Note: the PDK is modified. The flow below ran on IHP SG13G2 with a modified .lib file, in which the cells' delays, pin capacitances and power were randomly rescaled. The results are therefore not those of the original IHP SG13G2. The other PDK files (.lef, .gds, wire RC) are unchanged.

--- src/rtl/instr_fetch_pkg.sv ---
// rtl/instr_fetch_pkg.sv - shared widths, reset PC and FSM state type for the fetch stage
package instr_fetch_pkg;
  localparam int ADDR_W  = 19;
  localparam int INSTR_W = 19;
  localparam logic [ADDR_W-1:0] RESET_PC_DEFAULT = 19'h00000;

  typedef enum logic [1:0] {RST, REQ, WAIT, HOLD} fetch_state_t;
endpackage

--- src/rtl/instr_fetch_pc_reg.sv ---
// rtl/instr_fetch_pc_reg.sv - program counter with redirect mux and wrapping +1 incrementer
module fetch_pc_reg
  import instr_fetch_pkg::*;
#(
  parameter int            W        = ADDR_W,
  parameter logic [W-1:0]  RESET_PC = RESET_PC_DEFAULT
) (
  input  logic         clk,
  input  logic         reset_n,
  input  logic         i_redirect,
  input  logic [W-1:0] i_target,
  input  logic         i_incr,
  output logic [W-1:0] o_pc
);
  logic [W-1:0] r_pc;

  // Redirect wins over increment; the add wraps naturally at 2^W.
  always_ff @(posedge clk or negedge reset_n) begin
    if (!reset_n) begin
      r_pc <= RESET_PC;
    end else if (i_redirect) begin
      r_pc <= i_target;
    end else if (i_incr) begin
      r_pc <= r_pc + 1'b1;
    end
  end

  assign o_pc = r_pc;
endmodule

--- src/rtl/instr_fetch.sv ---
// rtl/instr_fetch.sv - fetch FSM: one outstanding imem request, squash on redirect, decode handshake
module instr_fetch #(
  parameter int                   ADDR_W   = instr_fetch_pkg::ADDR_W,
  parameter int                   INSTR_W  = instr_fetch_pkg::INSTR_W,
  parameter logic [ADDR_W-1:0]    RESET_PC = instr_fetch_pkg::RESET_PC_DEFAULT
) (
  input  logic               clk,
  input  logic               reset_n,
  input  logic               branch_taken_i,
  input  logic [ADDR_W-1:0]  branch_target_i,
  output logic               imem_req_o,
  output logic [ADDR_W-1:0]  imem_addr_o,
  input  logic               imem_rsp_valid_i,
  input  logic [INSTR_W-1:0] imem_rsp_data_i,
  output logic               instr_valid_o,
  output logic [INSTR_W-1:0] instr_o,
  output logic [ADDR_W-1:0]  instr_pc_o,
  input  logic               instr_ready_i
);
  import instr_fetch_pkg::*;

  fetch_state_t       r_state;
  fetch_state_t       w_state_d;
  logic               r_squash;
  logic               w_squash_d;
  logic               r_valid;
  logic               w_valid_d;
  logic               r_req;
  logic               w_redirect;
  logic               w_incr;
  logic               w_capture;
  logic [INSTR_W-1:0] r_instr;
  logic [ADDR_W-1:0]  r_instr_pc;
  logic [ADDR_W-1:0]  w_pc;

  fetch_pc_reg #(
    .W        (ADDR_W),
    .RESET_PC (RESET_PC)
  ) u_pc (
    .clk        (clk),
    .reset_n    (reset_n),
    .i_redirect (w_redirect),
    .i_target   (branch_target_i),
    .i_incr     (w_incr),
    .o_pc       (w_pc)
  );

  always_ff @(posedge clk or negedge reset_n) begin
    if (!reset_n) begin
      r_state    <= RST;
      r_squash   <= 1'b0;
      r_valid    <= 1'b0;
      r_req      <= 1'b0;
      r_instr    <= '0;
      r_instr_pc <= '0;
    end else begin
      r_state  <= w_state_d;
      r_squash <= w_squash_d;
      r_valid  <= w_valid_d;
      r_req    <= (w_state_d == REQ);
      if (w_capture) begin
        r_instr    <= imem_rsp_data_i;
        r_instr_pc <= w_pc;
      end
    end
  end

  always_comb begin
    w_state_d  = r_state;
    w_squash_d = r_squash;
    w_valid_d  = r_valid;
    w_redirect = 1'b0;
    w_incr     = 1'b0;
    w_capture  = 1'b0;
    unique case (r_state)
      RST: w_state_d = REQ;
      REQ: begin
        w_state_d = WAIT;
        if (branch_taken_i) begin
          w_redirect = 1'b1;
          w_squash_d = 1'b1;
        end
      end
      WAIT: begin
        // A response in the redirect cycle is dropped outright, so no squash is needed.
        if (branch_taken_i) begin
          w_redirect = 1'b1;
          if (imem_rsp_valid_i) begin
            w_squash_d = 1'b0;
            w_state_d  = REQ;
          end else begin
            w_squash_d = 1'b1;
          end
        end else if (imem_rsp_valid_i) begin
          if (r_squash) begin
            w_squash_d = 1'b0;
            w_state_d  = REQ;
          end else begin
            w_capture = 1'b1;
            w_incr    = 1'b1;
            w_valid_d = 1'b1;
            w_state_d = HOLD;
          end
        end
      end
      HOLD: begin
        if (branch_taken_i) begin
          w_redirect = 1'b1;
          w_valid_d  = 1'b0;
          w_state_d  = REQ;
        end else if (instr_ready_i) begin
          w_valid_d = 1'b0;
          w_state_d = REQ;
        end
      end
      default: w_state_d = RST;
    endcase
  end

  assign imem_req_o    = r_req;
  assign imem_addr_o   = w_pc;
  assign instr_valid_o = r_valid;
  assign instr_o       = r_instr;
  assign instr_pc_o    = r_instr_pc;
endmodule

--- config.mk ---
export PLATFORM = ihp-sg13g2
export DESIGN_NAME = instr_fetch
export DESIGN_NICKNAME = d
export VERILOG_FILES = /design/src/rtl/instr_fetch_pkg.sv /design/src/rtl/instr_fetch_pc_reg.sv /design/src/rtl/instr_fetch.sv
export SDC_FILE = /design/constraint.sdc
export NUM_CORES = 1
export LEC_CHECK = 0
export CAP_MARGIN = 10
export CORE_MARGIN = 20
export CORE_UTILIZATION = 48
export DETAILED_ROUTE_END_ITERATION = 6
export DONT_BUFFER_PORTS = 1
export LIB_FILES = /design/modified/sg13g2_stdcell_typ_1p20V_25C.lib
export PLACE_DENSITY = 0.77
export SYNTH_ARGS = -nofsm -noshare
export SYNTH_HDL_FRONTEND = slang
export SYNTH_HIERARCHICAL = 1
export SYNTH_SLANG_ARGS = --single-unit
--- constraint.sdc ---
create_clock -name clk -period 2 [get_ports clk]
set_input_delay 0.4 -clock clk [delete_from_list [all_inputs] [get_ports clk]]
set_output_delay 0.4 -clock clk [all_outputs]
set_load 0.01 [all_outputs]
--- ihp-sg13g2_excerpts/config.mk ---
# Some lines of ihp-sg13g2/config.mk
# The design's config.mk overrides what is set with ?=.
export DONT_USE_CELLS += \
sg13g2_lgcp_1 \
sg13g2_sighold \
sg13g2_slgcp_1 \
sg13g2_dfrbp_2
export CORE_MARGIN ?= 17.5
export PLACE_DENSITY ?= 0.65
export MIN_ROUTING_LAYER    ?= Metal2
export MAX_ROUTING_LAYER    ?= Metal5
--- ihp-sg13g2_excerpts/tech.lef ---
# Some lines of ihp-sg13g2/lef/sg13g2_tech.lef
LAYER Metal2
  TYPE ROUTING ;
  DIRECTION VERTICAL ;
  PITCH 0.48 ;
  WIDTH 0.20 ;
END Metal2
LAYER Metal3
  TYPE ROUTING ;
  DIRECTION HORIZONTAL ;
  PITCH 0.42 ;
  WIDTH 0.20 ;
END Metal3
LAYER Metal4
  TYPE ROUTING ;
  DIRECTION VERTICAL ;
  PITCH 0.48 ;
  WIDTH 0.20 ;
END Metal4
LAYER Metal5
  TYPE ROUTING ;
  DIRECTION HORIZONTAL ;
  PITCH 0.42 ;
  WIDTH 0.20 ;
END Metal5
# Some lines of ihp-sg13g2/lef/sg13g2_stdcell.lef
SITE CoreSite
  CLASS CORE ;
  SIZE 0.48 BY 3.78 ;
END CoreSite
--- ihp-sg13g2_excerpts/setRC.tcl ---
# Some lines of ihp-sg13g2/setRC.tcl
# kohm/um and pF/um, for estimates until the routed wires are extracted.
set_layer_rc -layer Metal2 -resistance 2.53519E-03 -capacitance 1.69121E-04
set_layer_rc -layer Metal3 -resistance 1.54329E-03 -capacitance 1.82832E-04
set_layer_rc -layer Metal4 -resistance 6.31424E-04 -capacitance 1.66454E-04
set_layer_rc -layer Metal5 -resistance 6.84051E-04 -capacitance 8.57431E-05
set_wire_rc -signal -resistance 2.07259E-03 -capacitance 1.73072E-04
set_wire_rc -clock -resistance 2.48603E-03 -capacitance 1.44812E-04
--- ihp-sg13g2_excerpts/modified/cells.lib ---
/* Modified .lib (not the original IHP SG13G2 values) */
/* An excerpt, not the whole library; the values are the modified ones that the flow read. It holds,
   for a selection of cell families, the type with the most total area after synthesis of run 1.
   Some cells of the worst setup path after layout of run 1 are included. Some of that path's arcs
   have their delay table, with only the index points near the path's slews and loads. Further
   tables are examples, with their first few index points only. Everything else is left out. */
/* /design/modified/sg13g2_stdcell_typ_1p20V_25C.lib (modified) */
library (sg13g2_stdcell_typ_1p20V_25C) {
  delay_model : table_lookup;
  capacitive_load_unit (1,pf);
  leakage_power_unit : "1pW";
  time_unit : "1ns";
  voltage_unit : "1V";
  input_threshold_pct_fall : 50;
  input_threshold_pct_rise : 50;
  nom_voltage : 1.2;
  output_threshold_pct_fall : 50;
  output_threshold_pct_rise : 50;
  slew_lower_threshold_pct_fall : 20;
  slew_lower_threshold_pct_rise : 20;
  slew_upper_threshold_pct_fall : 80;
  slew_upper_threshold_pct_rise : 80;
  power_lut_template (POWER_7x7ds1) {
    variable_1 : input_transition_time;
    variable_2 : total_output_net_capacitance;
  }
  lu_table_template (TIMING_DELAY_7x7ds1) {
    variable_1 : input_net_transition;
    variable_2 : total_output_net_capacitance;
  }
  power_lut_template (passive_POWER_7x1ds1) {
    variable_1 : input_transition_time;
  }
  cell (sg13g2_a21oi_1) {
    area : 9.072;
    cell_leakage_power : 168.281;
    pin (Y) {
      direction : "output";
      function : "!((A1*A2)+B1)";
      max_capacitance : 0.3;
      timing () {
        related_pin : "A1";
        timing_sense : negative_unate;
        timing_type : combinational;
        cell_rise (TIMING_DELAY_7x7ds1) {
          index_1 ("0.0186, 0.0966");
          index_2 ("0.001, 0.0234, 0.039");
          values ( \
            "0.0455029, 0.173342, 0.260674", \
            "0.0704684, 0.204827, 0.29257" \
          );
        }
      }
    }
    pin (A1) {
      direction : "input";
      capacitance : 0.00220016;
    }
    pin (A2) {
      direction : "input";
      capacitance : 0.00222613;
    }
    pin (B1) {
      direction : "input";
      capacitance : 0.00210115;
    }
  }
  cell (sg13g2_and4_1) {
    area : 14.5152;
    cell_leakage_power : 271.917;
    pin (X) {
      direction : "output";
      function : "(A*B*C*D)";
      max_capacitance : 0.3;
      timing () {
        related_pin : "D";
        timing_sense : positive_unate;
        timing_type : combinational;
        cell_rise (TIMING_DELAY_7x7ds1) {
          index_1 ("0.0186, 0.0966, 0.174");
          index_2 ("0.001, 0.0234");
          values ( \
            "0.104752, 0.166886", \
            "0.125714, 0.188136", \
            "0.14111, 0.204317" \
          );
        }
      }
    }
    pin (A) {
      direction : "input";
      capacitance : 0.00222758;
    }
    pin (B) {
      direction : "input";
      capacitance : 0.00234604;
    }
    pin (C) {
      direction : "input";
      capacitance : 0.00234172;
    }
    pin (D) {
      direction : "input";
      capacitance : 0.0023492;
    }
  }
  cell (sg13g2_buf_1) {
    area : 7.2576;
    pin (X) {
      direction : "output";
      function : "A";
      max_capacitance : 0.3;
      timing () {
        related_pin : "A";
        timing_sense : positive_unate;
        timing_type : combinational;
        cell_fall (TIMING_DELAY_7x7ds1) {
          index_1 ("0.0966, 0.174, 0.3294");
          index_2 ("0.0234, 0.039");
          values ( \
            "0.109445, 0.136355", \
            "0.125867, 0.152862", \
            "0.149834, 0.176755" \
          );
        }
      }
    }
    pin (A) {
      direction : "input";
      capacitance : 0.00244446;
    }
  }
  cell (sg13g2_buf_8) {
    area : 23.5872;
    cell_leakage_power : 1011.33;
    pin (X) {
      direction : "output";
      function : "A";
      max_capacitance : 2.4;
    }
    pin (A) {
      direction : "input";
      capacitance : 0.00925104;
    }
  }
  cell (sg13g2_dfrbpq_1) {
    area : 48.9888;
    cell_leakage_power : 668.776;
    pin (Q) {
      direction : "output";
      function : "IQ";
      max_capacitance : 0.3;
      timing () {
        related_pin : "CLK";
        timing_sense : non_unate;
        timing_type : rising_edge;
        cell_rise (TIMING_DELAY_7x7ds1) {
          index_1 ("0.0186, 0.0966");
          index_2 ("0.001, 0.0234, 0.039");
          values ( \
            "0.115671, 0.163951, 0.196005", \
            "0.143473, 0.192179, 0.224319" \
          );
        }
      }
    }
    pin (CLK) {
      direction : "input";
      capacitance : 0.00254811;
      internal_power () {
        rise_power (passive_POWER_7x1ds1) {
          index_1 ("0.0186, 0.0966");
          values ( \
            "0.0100526, 0.00970106" \
          );
        }
      }
    }
    pin (D) {
      direction : "input";
      capacitance : 0.00130605;
    }
    pin (RESET_B) {
      direction : "input";
      capacitance : 0.00467973;
    }
    ff (IQ,IQN) {
      clear : "RESET_B'";
      clocked_on : "CLK";
      next_state : "D";
    }
  }
  cell (sg13g2_inv_1) {
    area : 5.4432;
    cell_leakage_power : 134.197;
    pin (Y) {
      direction : "output";
      function : "!(A)";
      max_capacitance : 0.3;
    }
    pin (A) {
      direction : "input";
      capacitance : 0.00252336;
    }
  }
  cell (sg13g2_inv_8) {
    area : 18.144;
    pin (Y) {
      direction : "output";
      function : "!(A)";
      max_capacitance : 2.4;
      timing () {
        related_pin : "A";
        timing_sense : negative_unate;
        timing_type : combinational;
        cell_rise (TIMING_DELAY_7x7ds1) {
          index_1 ("0.0186, 0.0966");
          index_2 ("0.001, 0.1872");
          values ( \
            "0.0194347, 0.100707", \
            "0.035759, 0.151148" \
          );
        }
      }
    }
    pin (A) {
      direction : "input";
      capacitance : 0.0197566;
    }
  }
  cell (sg13g2_mux2_1) {
    area : 18.144;
    cell_leakage_power : 376.899;
    pin (X) {
      direction : "output";
      function : "(!S*A0)+(S*A1)";
      max_capacitance : 0.3;
      timing () {
        related_pin : "A0";
        timing_sense : positive_unate;
        timing_type : combinational;
        cell_rise (TIMING_DELAY_7x7ds1) {
          index_1 ("0.0186, 0.0966");
          index_2 ("0.001, 0.0234, 0.039");
          values ( \
            "0.0590995, 0.111927, 0.145133", \
            "0.0856657, 0.138743, 0.172021" \
          );
        }
      }
      internal_power () {
        related_pin : "S";
        rise_power (POWER_7x7ds1) {
          index_1 ("0.0186, 0.0966, 0.174");
          index_2 ("0.001, 0.0234");
          values ( \
            "0.0130705, 0.0136186", \
            "0.012939, 0.0134593", \
            "0.0128941, 0.0133124" \
          );
        }
      }
    }
    pin (A0) {
      direction : "input";
      capacitance : 0.00316983;
    }
    pin (A1) {
      direction : "input";
      capacitance : 0.00328846;
    }
    pin (S) {
      direction : "input";
      capacitance : 0.00575735;
    }
  }
  cell (sg13g2_nand2_1) {
    area : 7.2576;
    cell_leakage_power : 101.557;
    pin (Y) {
      direction : "output";
      function : "!(A*B)";
      max_capacitance : 0.3;
    }
    pin (A) {
      direction : "input";
      capacitance : 0.00314566;
    }
    pin (B) {
      direction : "input";
      capacitance : 0.00324615;
    }
  }
  cell (sg13g2_nand3b_1) {
    area : 12.7008;
    pin (Y) {
      direction : "output";
      function : "!(!A_N*B*C)";
      max_capacitance : 0.3;
      timing () {
        related_pin : "B";
        timing_sense : negative_unate;
        timing_type : combinational;
        cell_fall (TIMING_DELAY_7x7ds1) {
          index_1 ("0.0186, 0.0966, 0.174");
          index_2 ("0.001, 0.0234");
          values ( \
            "0.0562315, 0.19242", \
            "0.0810279, 0.225939", \
            "0.0980159, 0.25704" \
          );
        }
      }
    }
    pin (A_N) {
      direction : "input";
      capacitance : 0.00242259;
    }
    pin (B) {
      direction : "input";
      capacitance : 0.00324067;
    }
    pin (C) {
      direction : "input";
      capacitance : 0.00325893;
    }
  }
  cell (sg13g2_nor2b_1) {
    area : 9.072;
    cell_leakage_power : 298.291;
    pin (Y) {
      direction : "output";
      function : "!(A+!B_N)";
      max_capacitance : 0.3;
      timing () {
        related_pin : "A";
        timing_sense : negative_unate;
        timing_type : combinational;
        cell_rise (TIMING_DELAY_7x7ds1) {
          index_1 ("0.0186, 0.0966, 0.174");
          index_2 ("0.001, 0.0234, 0.039");
          values ( \
            "0.0346156, 0.164726, 0.253091", \
            "0.057089, 0.199293, 0.28777", \
            "0.069204, 0.232066, 0.321939" \
          );
        }
      }
    }
    pin (A) {
      direction : "input";
      capacitance : 0.00289425;
    }
    pin (B_N) {
      direction : "input";
      capacitance : 0.00224327;
    }
  }
  cell (sg13g2_o21ai_1) {
    area : 9.072;
    cell_leakage_power : 192.493;
    pin (Y) {
      direction : "output";
      function : "!((A1+A2)*B1)";
      max_capacitance : 0.3;
      timing () {
        related_pin : "A1";
        timing_sense : negative_unate;
        timing_type : combinational;
        cell_rise (TIMING_DELAY_7x7ds1) {
          index_1 ("0.0186, 0.0966");
          index_2 ("0.001, 0.0234");
          values ( \
            "0.0494627, 0.165484", \
            "0.0705577, 0.189464" \
          );
        }
      }
      internal_power () {
        related_pin : "B1";
        rise_power (POWER_7x7ds1) {
          index_1 ("0.0186, 0.0966");
          index_2 ("0.001, 0.0234");
          values ( \
            "0.00200232, 0.00260952", \
            "0.00182099, 0.00233046" \
          );
        }
      }
    }
    pin (A1) {
      direction : "input";
      capacitance : 0.00249495;
    }
    pin (A2) {
      direction : "input";
      capacitance : 0.00247204;
    }
    pin (B1) {
      direction : "input";
      capacitance : 0.00237513;
    }
  }
  cell (sg13g2_or2_2) {
    area : 10.8864;
    pin (X) {
      direction : "output";
      function : "(A+B)";
      max_capacitance : 0.6;
      timing () {
        related_pin : "B";
        timing_sense : positive_unate;
        timing_type : combinational;
        cell_fall (TIMING_DELAY_7x7ds1) {
          index_1 ("0.0186, 0.0966, 0.174");
          index_2 ("0.001, 0.0468, 0.078");
          values ( \
            "0.0833857, 0.140732, 0.168128", \
            "0.108448, 0.165973, 0.193596", \
            "0.128856, 0.187414, 0.215216" \
          );
        }
      }
    }
    pin (A) {
      direction : "input";
      capacitance : 0.00211224;
    }
    pin (B) {
      direction : "input";
      capacitance : 0.00196392;
    }
  }
  cell (sg13g2_or4_1) {
    area : 14.5152;
    cell_leakage_power : 249.459;
    pin (X) {
      direction : "output";
      function : "(A+B+C+D)";
      max_capacitance : 0.3;
    }
    pin (A) {
      direction : "input";
      capacitance : 0.00222555;
    }
    pin (B) {
      direction : "input";
      capacitance : 0.00214755;
    }
    pin (C) {
      direction : "input";
      capacitance : 0.00211938;
    }
    pin (D) {
      direction : "input";
      capacitance : 0.00204877;
    }
  }
  cell (sg13g2_xor2_1) {
    area : 14.5152;
    cell_leakage_power : 384.419;
    pin (X) {
      direction : "output";
      function : "(A^B)";
      max_capacitance : 0.3;
      timing () {
        related_pin : "A";
        timing_sense : non_unate;
        timing_type : combinational;
        cell_rise (TIMING_DELAY_7x7ds1) {
          index_1 ("0.0186, 0.0966");
          index_2 ("0.001, 0.0234, 0.039");
          values ( \
            "0.0704714, 0.2288, 0.33724", \
            "0.104808, 0.26852, 0.377312" \
          );
        }
      }
    }
    pin (A) {
      direction : "input";
      capacitance : 0.00557291;
    }
    pin (B) {
      direction : "input";
      capacitance : 0.00498154;
    }
  }
}
The following results are with the modified .lib, not the original.
======== The excerpt's cells in the synthesized netlist of run 1 ========
cells by type
  library cell      count  area (um^2)
  dfrbpq_1          62     3037.3
  mux2_1            29     526.2
  o21ai_1           23     208.7
  nand2_1           27     196.0
  xor2_1            10     145.2
  buf_8             4      94.3
  or4_1             6      87.1
  and4_1            4      58.1
  nor2b_1           6      54.4
  a21oi_1           4      36.3
  buf_1             5      36.3
  inv_1             5      27.2
  or2_2             2      21.8
  inv_8             1      18.1
  nand3b_1          1      12.7
  other types (10)  41     584.2
  total             230    5143.8

======== Slew, load and delay along the final worst setup path of run 1 ========
Loads are pin plus wire capacitance. Wire resistance can move a delay away from a plain table lookup.
start of the path
  kind .................................... reg2reg
  launch clock arrival .................... 0.2482 ns
arc by arc
  library cell  arc       edge in and out  input wire delay (ns)  input transition (ns)  output load (pF)  cell delay (ns)  output arrival (ns)
  dfrbpq_1      CLK -> Q  rise -> rise     0.0000                 0.0216                 0.0334            0.1853           0.4334
  nand3b_1      B -> Y    rise -> fall     0.0004                 0.1044                 0.0046            0.1065           0.5404
  or2_2         B -> X    fall -> fall     0.0000                 0.0718                 0.0240            0.1290           0.6695
  inv_8         A -> Y    fall -> rise     0.0003                 0.0463                 0.0348            0.0420           0.7119
  and4_1        D -> X    rise -> rise     0.0003                 0.0345                 0.0173            0.1540           0.8661
  nand4_1       B -> Y    rise -> fall     0.0004                 0.0704                 0.0224            0.2619           1.1284
  buf_1         A -> X    fall -> fall     0.0003                 0.2745                 0.0256            0.1450           1.2737
  or4_1         C -> X    fall -> fall     0.0003                 0.0678                 0.0043            0.1425           1.4166
  nand3_1       B -> Y    fall -> rise     0.0000                 0.0331                 0.0025            0.0390           1.4556
at the end point
  arrival ................................. 1.4556 ns
  data required time ...................... 2.1617 ns
  path slack .............................. 0.7061 ns

The following results are with the modified .lib, not the original.
==> results of run 1 <==
flip-flops by register name, indices dropped and copies added, names as in the netlist:
name	flops
instr_o	19
u_pc/o_pc	19
imem_req_o	1
instr_valid_o	1
r_squash	1
r_state	2
instr_pc_o	19
metal layers:
layer / GRT usage / wire length, µm / up-vias
Metal4: 0 / 100 / 0
Metal5: 0 / 0 / -
Metal3: 0.09059 / 3632 / 14
Metal2: 0.1726 / 5444 / 789
Metal1: - / - / 899
layout make-up:
| type | count | share of cell area |
|---|---|---|
| Clock buffer | 19 | 0.07576 |
| Inverter | 6 | 0.008381 |
| Multi-Input combinational cell | 149 | 0.3346 |
| Sequential cell | 62 | 0.5612 |
| Timing Repair Buffer | 15 | 0.02011 |
synthesized netlist by cell type, types with 2 or more instances:
library cell,instances
a21oi_1,4
and2_1,3
and4_1,4
buf_1,5
buf_16,2
buf_4,2
buf_8,4
dfrbpq_1,62
inv_1,5
mux2_1,29
mux2_2,9
nand2_1,27
nand3_1,12
nand4_1,7
nor2b_1,6
o21ai_1,23
or2_2,2
or4_1,6
xnor2_1,3
xor2_1,10
logic make-up after synthesis:
group | after synthesis | synth area share
buffers and inverters | 19 | 0.05750
and+or+nand+nor | 71 | 0.1305
DFF | 62 | 0.5905
AOI/OAI and AO/OA | 27 | 0.04762
xor gates and xnor gates | 13 | 0.03668
muxes | 38 | 0.1372
power by group through the flow:
stage	Clock, mW	Sequential [mW]	Combinational, mW
floorplan	0	2.45	0.561
global placement	0	2.60	0.559
detailed placement	0	2.61	0.576
CTS	1.41	2.60	0.574
global route	1.46	2.65	0.623
finish	1.39	2.57	0.571
through the flow:
| step | worst slack [ps] | hold WS, ps |
|---|---|---|
| 6_report | 706.1 | 226.1 |
| 5_1_grt | 613.2 | 209.3 |
| 4_1_cts | 685.8 | 216.5 |
| 3_5_place_dp | 513.9 | 230.7 |
| 3_3_place_gp | 536.0 | 228.7 |
| 2_1_floorplan | 588.6 | 208.2 |
how the worst min path moves through the flow:
stage	cells past startpoint	end	start	slack, ps
finish	0	instr_o[16]	reset_n	230
global route	2	u_pc/o_pc[0]	branch_target_i[0]	210
CTS	2	u_pc/o_pc[7]	branch_target_i[7]	220
detailed placement	2	r_squash	r_squash	230
global placement	2	r_squash	r_squash	230
floorplan	2	r_squash	r_squash	210
==> results.cfg, run 1 <==
[timing]
drv_fanout = 1
slew_viol_final = 0
post-route-min-period_ps = 1294
hold_viol_final = 0
clock.fmax_mhz = 772.9
finClkSkew_ps = 4.946
relSlewSlack = 0.8905
fin_crit_sh = 0.6470
grt_setup_unrepaired = false
worst_pin_slew_ps = 274.5
setup_viol = 0
finalSetupTns_ps = 0

[synth]
ys_seq_area_frac = 0.5905
synth-seq-cells = 62
synth_cell_types = 25
netlist_instances = 230
ys.warnings.count = 4
synth_area_leaders = dfrbpq_1, mux2_1, o21ai_1
syn_area_per_cell_um2 = 22.36
synth_flop_cell = dfrbpq_1
syn_nets = 273
synth_top_area_frac = 0.5905
yosys.area.top_type = dfrbpq_1
netlist_area_mm2 = 0.005144

[cts]
cts_made_buffers = 17
ctsResizeCount = 0
post_cts.repair.setup_buffers = 0
clk_latency_ps = 250
clkTransAtPathRegs_ps = 20
cts_sinks = 62
cts_root_buf = buf_4
hold_buffers = 0
cts_buffer_depth = 2
cts_tree = built
h-tree-depth = 4

[global_routing]
grt_start_max_net_pins = 63
grt_usage = 0.06332
overflow = 0
grt_pass1_vias = 1760
antenna_found_initial = 0
grt_pass1_wl_um = 13400

[power_and_ir_drop]
pwr_density_cell_mw_per_mm2 = 838.1
switching_share = 0.2054
ir_worst_vdd_v = 0.004188
seqPwrFrac = 0.567
clock_power_share = 0.307
comb_power_share = 0.126
p_leak_nw = 437.9
netSwitchingPower_uw = 931.6
fin_total_pwr_mw = 4.536
p_int_mw = 3.604

[status]
status = complete, but fails checks
violations = max-fanout violations

[die]
n_tap_cell = 0
die_h_um = 143.5
core_mm2 = 0.01014
die_x_um = 143.5
die-area_mm2 = 0.02060
ios = 102
start_util = 0.5072
placementRows = 26

[finish]
final_core_util = 0.5336
n_antenna_cell = 0
instances_no_fill = 251
layout_commonest_cell = dfrbpq_1
area_growth_pct = 5.221
drive_gt1_frac = 0.1235
fillerInstances = 522
post-route-cell-area_mm2 = 0.005412
multi_input_area_mm2 = 0.001811
final_cell_mix = dfrbpq_1, mux2_1, nand2_1
fin_nets = 294
regArea_mm2 = 0.003037

[min_path]
hp-class = input port to asynchronous set/reset pin

[place]
io_buffers = 0
hpwlAfterDp_um = 7042
dp.cells = 232
routabilityCongestion = 0.5092
dpl-instance-area_mm2 = 0.005002

[worst_setup_path]
worstReg2RegStart = r_state[1]
worstPathArrival_ps = 1460
critPathKind = register to register
cp-start-kind = register
crit_slowest_cell = nand4_1
crit_family = simple AND/OR/NAND/NOR gates
crit_start = r_state[1]
r2r_cells = 8
reg2reg_to = u_pc/o_pc[17]
path_buf_inv = 2
critical_path.max_fanout = 8
setup.worst_path.end = u_pc/o_pc[17]
path_depth = 8
slowest_delay_ps = 260
path_cells = nand3b_1 -> or2_2 -> inv_8 -> and4_1 -> nand4_1 -> buf_1 -> or4_1 -> nand3_1
reg2reg_slack_ps = 710
worstSetupEndpointType = register
required_ps = 2160

[detailed_routing]
avgRoutedWirePerCell_um = 36.56
firstDrtPassIters = 4
vias = 1702
drc = 0
vias_per_cell = 6.781
first_iter_violations = 107
antenna_left = 0
wl_um = 9177

[flow_run]
cap_violations = 0
Power figures use the tool's default switching activity.
==> run 2, diff against run 1 <==
- clock period: 2 -> 1.34 ns (I/O delays scaled with it)
The following results are with the modified .lib, not the original.
==> run 2 against run 1 <==
Compared with the run above:
- the flow still finishes with violations (max-fanout violations)
- worst hold slack got worse by 130 ps
- clock skew shrank 1.1 ps
- core utilization up 0.29 points
- clock-buffer cell count is the same
- clock power rose by 50%
- non-clock buffer count grew 3
- critical path depth unchanged
- global-route usage is 0.085 points higher
- first-iteration DRC count is 8.4% lower
- die area stayed put
- critical endpoint is now u_pc/o_pc[10]
- largest cell class unchanged
- highest routed layer unchanged
==> results.cfg, run 2 (same netlist as run 1, synthesis figures left out) <==
[detailed_routing]
wl_metal3_um = 3599
wl_um = 9436
avgRoutedWirePerCell_um = 37.15
wl_metal4_um = 39
vias = 1704
vias_per_cell = 6.709
firstDrtPassIters = 4
drc = 0
first_iter_violations = 98
antenna_left = 0
wl_metal2_um = 5797

[timing]
setup_viol = 0
slew_viol_final = 0
clock.fmax_mhz = 829.4
hold_viol_final = 0
grt_setup_unrepaired = false
post-route-min-period_ps = 1206
fin_crit_sh = 0.8997
worst_pin_slew_ps = 201.4
relSlewSlack = 0.9197
finClkSkew_ps = 3.859
finalSetupTns_ps = 0
drv_fanout = 1

[finish]
final_cell_mix = dfrbpq_1, mux2_1, nand2_1
layout_commonest_cell = dfrbpq_1
final_core_util = 0.5365
area_growth_pct = 5.785
drive_gt1_frac = 0.1260
fin_nets = 297
fillerInstances = 521
n_antenna_cell = 0

[die]
placementRows = 26
core_mm2 = 0.01014
n_tap_cell = 0
die_x_um = 143.5
start_util = 0.5072
die-area_mm2 = 0.02060
die_h_um = 143.5
ios = 102

[global_routing]
overflow = 0
antenna_found_initial = 0
grt_usage = 0.06417
grt_pass1_wl_um = 13670
grt_start_max_net_pins = 63
grt_pass1_vias = 1747

[place]
io_buffers = 0
hpwlAfterDp_um = 7279
routabilityCongestion = 0.5188

[power_and_ir_drop]
seqPwrFrac = 0.566
pwr_density_cell_mw_per_mm2 = 1247
ir_worst_vdd_v = 0.01038
comb_power_share = 0.127
switching_share = 0.2066
p_leak_nw = 435.2
clock_power_share = 0.306
fin_total_pwr_mw = 6.785
p_int_mw = 5.383
netSwitchingPower_mw = 1.402

[worst_setup_path]
reg2reg_slack_ps = 130
slowest_delay_ps = 180
required_ps = 1490
r2r_cells = 8
critPathKind = register to register
path_cells = nand3b_1 -> or2_2 -> inv_8 -> and4_1 -> buf_1 -> nand4_1 -> xor2_1 -> o21ai_1
worstPathArrival_ps = 1360
path_depth = 8
crit_slowest_cell = dfrbpq_1
critical_path.max_fanout = 8
worstSetupEndpointType = register
crit_family = simple AND/OR/NAND/NOR gates
cp-start-kind = register
path_buf_inv = 2

[cts]
clk_latency_ps = 250
hold_buffers = 0
ctsResizeCount = 0
cts_made_buffers = 17
post_cts.repair.setup_buffers = 0
cts_buffer_depth = 2
clkTransAtPathRegs_ps = 20
cts_root_buf = buf_4
h-tree-depth = 4
cts_sinks = 62
cts_tree = built

[status]
violations = max-fanout violations
status = complete, but fails checks

[flow_run]
cap_violations = 0

[min_path]
hp-class = input port to asynchronous set/reset pin
## run 2: worst paths after layout
path / from / end
min in group clk: branch_target_i[12] / u_pc/o_pc[12]
max in group asynchronous: reset_n / u_pc/o_pc[0]
hold reg to reg: r_squash / r_squash
setup reg to reg: r_state[1] / u_pc/o_pc[10]
setup / recovery: r_state[1] / u_pc/o_pc[10]
hold / removal: reset_n / instr_pc_o[5]
## run 2: final cells by class
| cell class | count | area, µm² | share of cell area |
|---|---|---|---|
| inverter | 6 | 45.36 | 0.008336 |
| sequential | 62 | 3037 | 0.5582 |
| timing repair buffer | 18 | 137.9 | 0.02534 |
| clock buffer | 19 | 410.1 | 0.07536 |
| multi-input combinational | 149 | 1811 | 0.3328 |
## run 2: power groups by stage
| stage | Combinational (mW) | Sequential (mW) | Clock, mW |
|---|---|---|---|
| global route | 0.943 | 3.95 | 2.18 |
| global placement | 0.830 | 3.88 | 0 |
| CTS | 0.869 | 3.89 | 2.11 |
| detailed placement | 0.866 | 3.90 | 0 |
| finish | 0.864 | 3.84 | 2.08 |
| floorplan | 0.837 | 3.65 | 0 |
## run 2: metal layers
| layer | GRT usage | part of all wire |
|---|---|---|
| Metal5 | 0 | 0 |
| Metal4 | 0 | 0.0041 |
| Metal3 | 0.08883 | 0.38 |
| Metal2 | 0.1789 | 0.61 |
## run 2: metrics by stage
| step | std cells | instance area (µm²) | worst slack, ps | hold slack [ps] |
|---|---|---|---|---|
| floorplan | 230 | 5144 | 60.62 | 208.2 |
| global route | 254 | 5441 | 33.19 | 76.93 |
| detailed placement | 235 | 5031 | 69.68 | 243.1 |
| finish | 254 | 5441 | 134.4 | 95.22 |
| global placement | 235 | 5031 | 78.94 | 222.6 |
| CTS | 254 | 5441 | 133.4 | 89.55 |
==> run 3, diff against run 2 <==
- GPL_TIMING_DRIVEN: unset -> 0
The following results are with the modified .lib, not the original.
==> run 3 against run 2 <==
Compared with the run above:
- the run still ends with max-fanout violations unresolved
- wire length up 5.1%
- register-to-register slack worse by 40 ps
- clock power about the same
- via count up 3.5%
- worst setup slack worse by 37 ps
- global-route usage up 0.39 points
- critical path type unchanged
- largest power group unchanged
==> results.cfg, run 3 (same netlist as run 1, synthesis figures left out) <==
[timing]
fin_crit_sh = 0.9272
post-route-min-period_ps = 1242
finClkSkew_ps = 3.495
setup_viol = 0
relSlewSlack = 0.9218
drv_fanout = 1
hold_viol_final = 0
finalSetupTns_ps = 0
worst_pin_slew_ps = 196.2
grt_setup_unrepaired = false
clock.fmax_mhz = 804.9
slew_viol_final = 0

[die]
die_h_um = 143.5
core_mm2 = 0.01014
placementRows = 26
n_tap_cell = 0
ios = 102
die_x_um = 143.5
start_util = 0.5072
die-area_mm2 = 0.02060

[cts]
cts_buffer_depth = 2
cts_sinks = 62
cts_root_buf = buf_4
cts_made_buffers = 17
cts_tree = built
clkTransAtPathRegs_ps = 20
clk_latency_ps = 250
h-tree-depth = 4
hold_buffers = 0

[worst_setup_path]
required_ps = 1500
critical_path.max_fanout = 8
slowest_delay_ps = 140
worstPathArrival_ps = 1400
path_depth = 13
critPathKind = register to register
reg2reg_slack_ps = 100
r2r_cells = 13
cp-start-kind = register
crit_family = simple AND/OR/NAND/NOR gates
path_buf_inv = 7
worst_path_most_repeated_cell = buf_8
worstSetupEndpointType = register
path_cells = or2_2 -> or2_2 -> inv_8 -> buf_8 -> and4_1 -> buf_8 -> buf_8 -> nand4_1 -> buf_2 -> buf_4 -> buf_8 -> or4_1 -> nand3_1
crit_slowest_cell = dfrbpq_1

[finish]
layout_commonest_cell = dfrbpq_1
post-route-cell-area_mm2 = 0.005717
final_cell_mix = dfrbpq_1, mux2_1, nand2_1
multi_input_area_mm2 = 0.001811
fillerInstances = 503
drive_gt1_frac = 0.1692
regArea_mm2 = 0.003041
fin_nets = 309
area_growth_pct = 11.15
n_antenna_cell = 0

[power_and_ir_drop]
p_leak_nw = 424.4
pwr_density_cell_mw_per_mm2 = 1209
fin_total_pwr_mw = 6.912
ir_worst_vdd_v = 0.01522

[detailed_routing]
antenna_left = 0
vias_per_cell = 6.628
wl_um = 9915
drc = 0
firstDrtPassIters = 5
first_iter_violations = 109
vias = 1763
avgRoutedWirePerCell_um = 37.27

[status]
violations = max-fanout violations
status = complete, but fails checks

[global_routing]
antenna_found_initial = 0
grt_start_max_net_pins = 63
grt_pass1_vias = 1892
grt_pass1_wl_um = 14390
grt_usage = 0.06812
overflow = 0

[place]
hpwlAfterDp_um = 7554
io_buffers = 0
routabilityCongestion = 0.5085
dpl-instance-area_mm2 = 0.005231

[flow_run]
cap_violations = 0

[min_path]
hp-class = input port to asynchronous set/reset pin
## run 3: final timing paths
kind                                startpoint             to
min in group clk           branch_target_i[10]  u_pc/o_pc[10]
hold reg to reg                     instr_o[4]     instr_o[4]
setup / recovery                      r_squash  u_pc/o_pc[16]
hold / removal                         reset_n    instr_o[16]
max in group asynchronous              reset_n  instr_valid_o
setup reg to reg                      r_squash  u_pc/o_pc[16]
## run 3: repair_timing
action | 4_1_cts | 5_1_grt
pin swaps | 2 | 5
setup endpoints to repair | 13 | 7
hold endpoints to repair | 0 | 0
gates resized for setup | 6 | 3
setup buffers | 2 | 4
## run 3: through the flow
stage          std cells  utilization  setup WS (ps)  hold slack [ps]
2_1_floorplan        230            -          60.62            208.2
3_3_place_gp         230       0.5072         -84.62            217.6
3_5_place_dp         242       0.5157         -471.7            252.5
4_1_cts              262       0.5589          1.487            82.31
5_1_grt              266       0.5637          3.385            70.47
6_report             266       0.5637          97.54            94.34
## run 3: metal layers
metal   GRT usage  routed length (µm)  vias up
Metal4          0                 168        0
Metal2     0.1853                5866      796
Metal5          0                   0        -
Metal1          -                   -      930
Metal3    0.09779                3880       37
## run 3: final cells by class
class,instances,share of cell area
flip-flops and latches,62,0.5319
multi-input cells,149,0.3167
clock buffers,19,0.07172
plain buffers,13,0.04380
repair buffers,17,0.02793
inverters,6,0.007934
## run 3: where the power goes
group | total (mW) | switching (mW) | internal, mW
combinational | 1.01 | 0.312 | 0.696
sequential | 3.82 | 0.617 | 3.21
clock | 2.08 | 0.500 | 1.58
total | 6.91 | 1.43 | 5.48
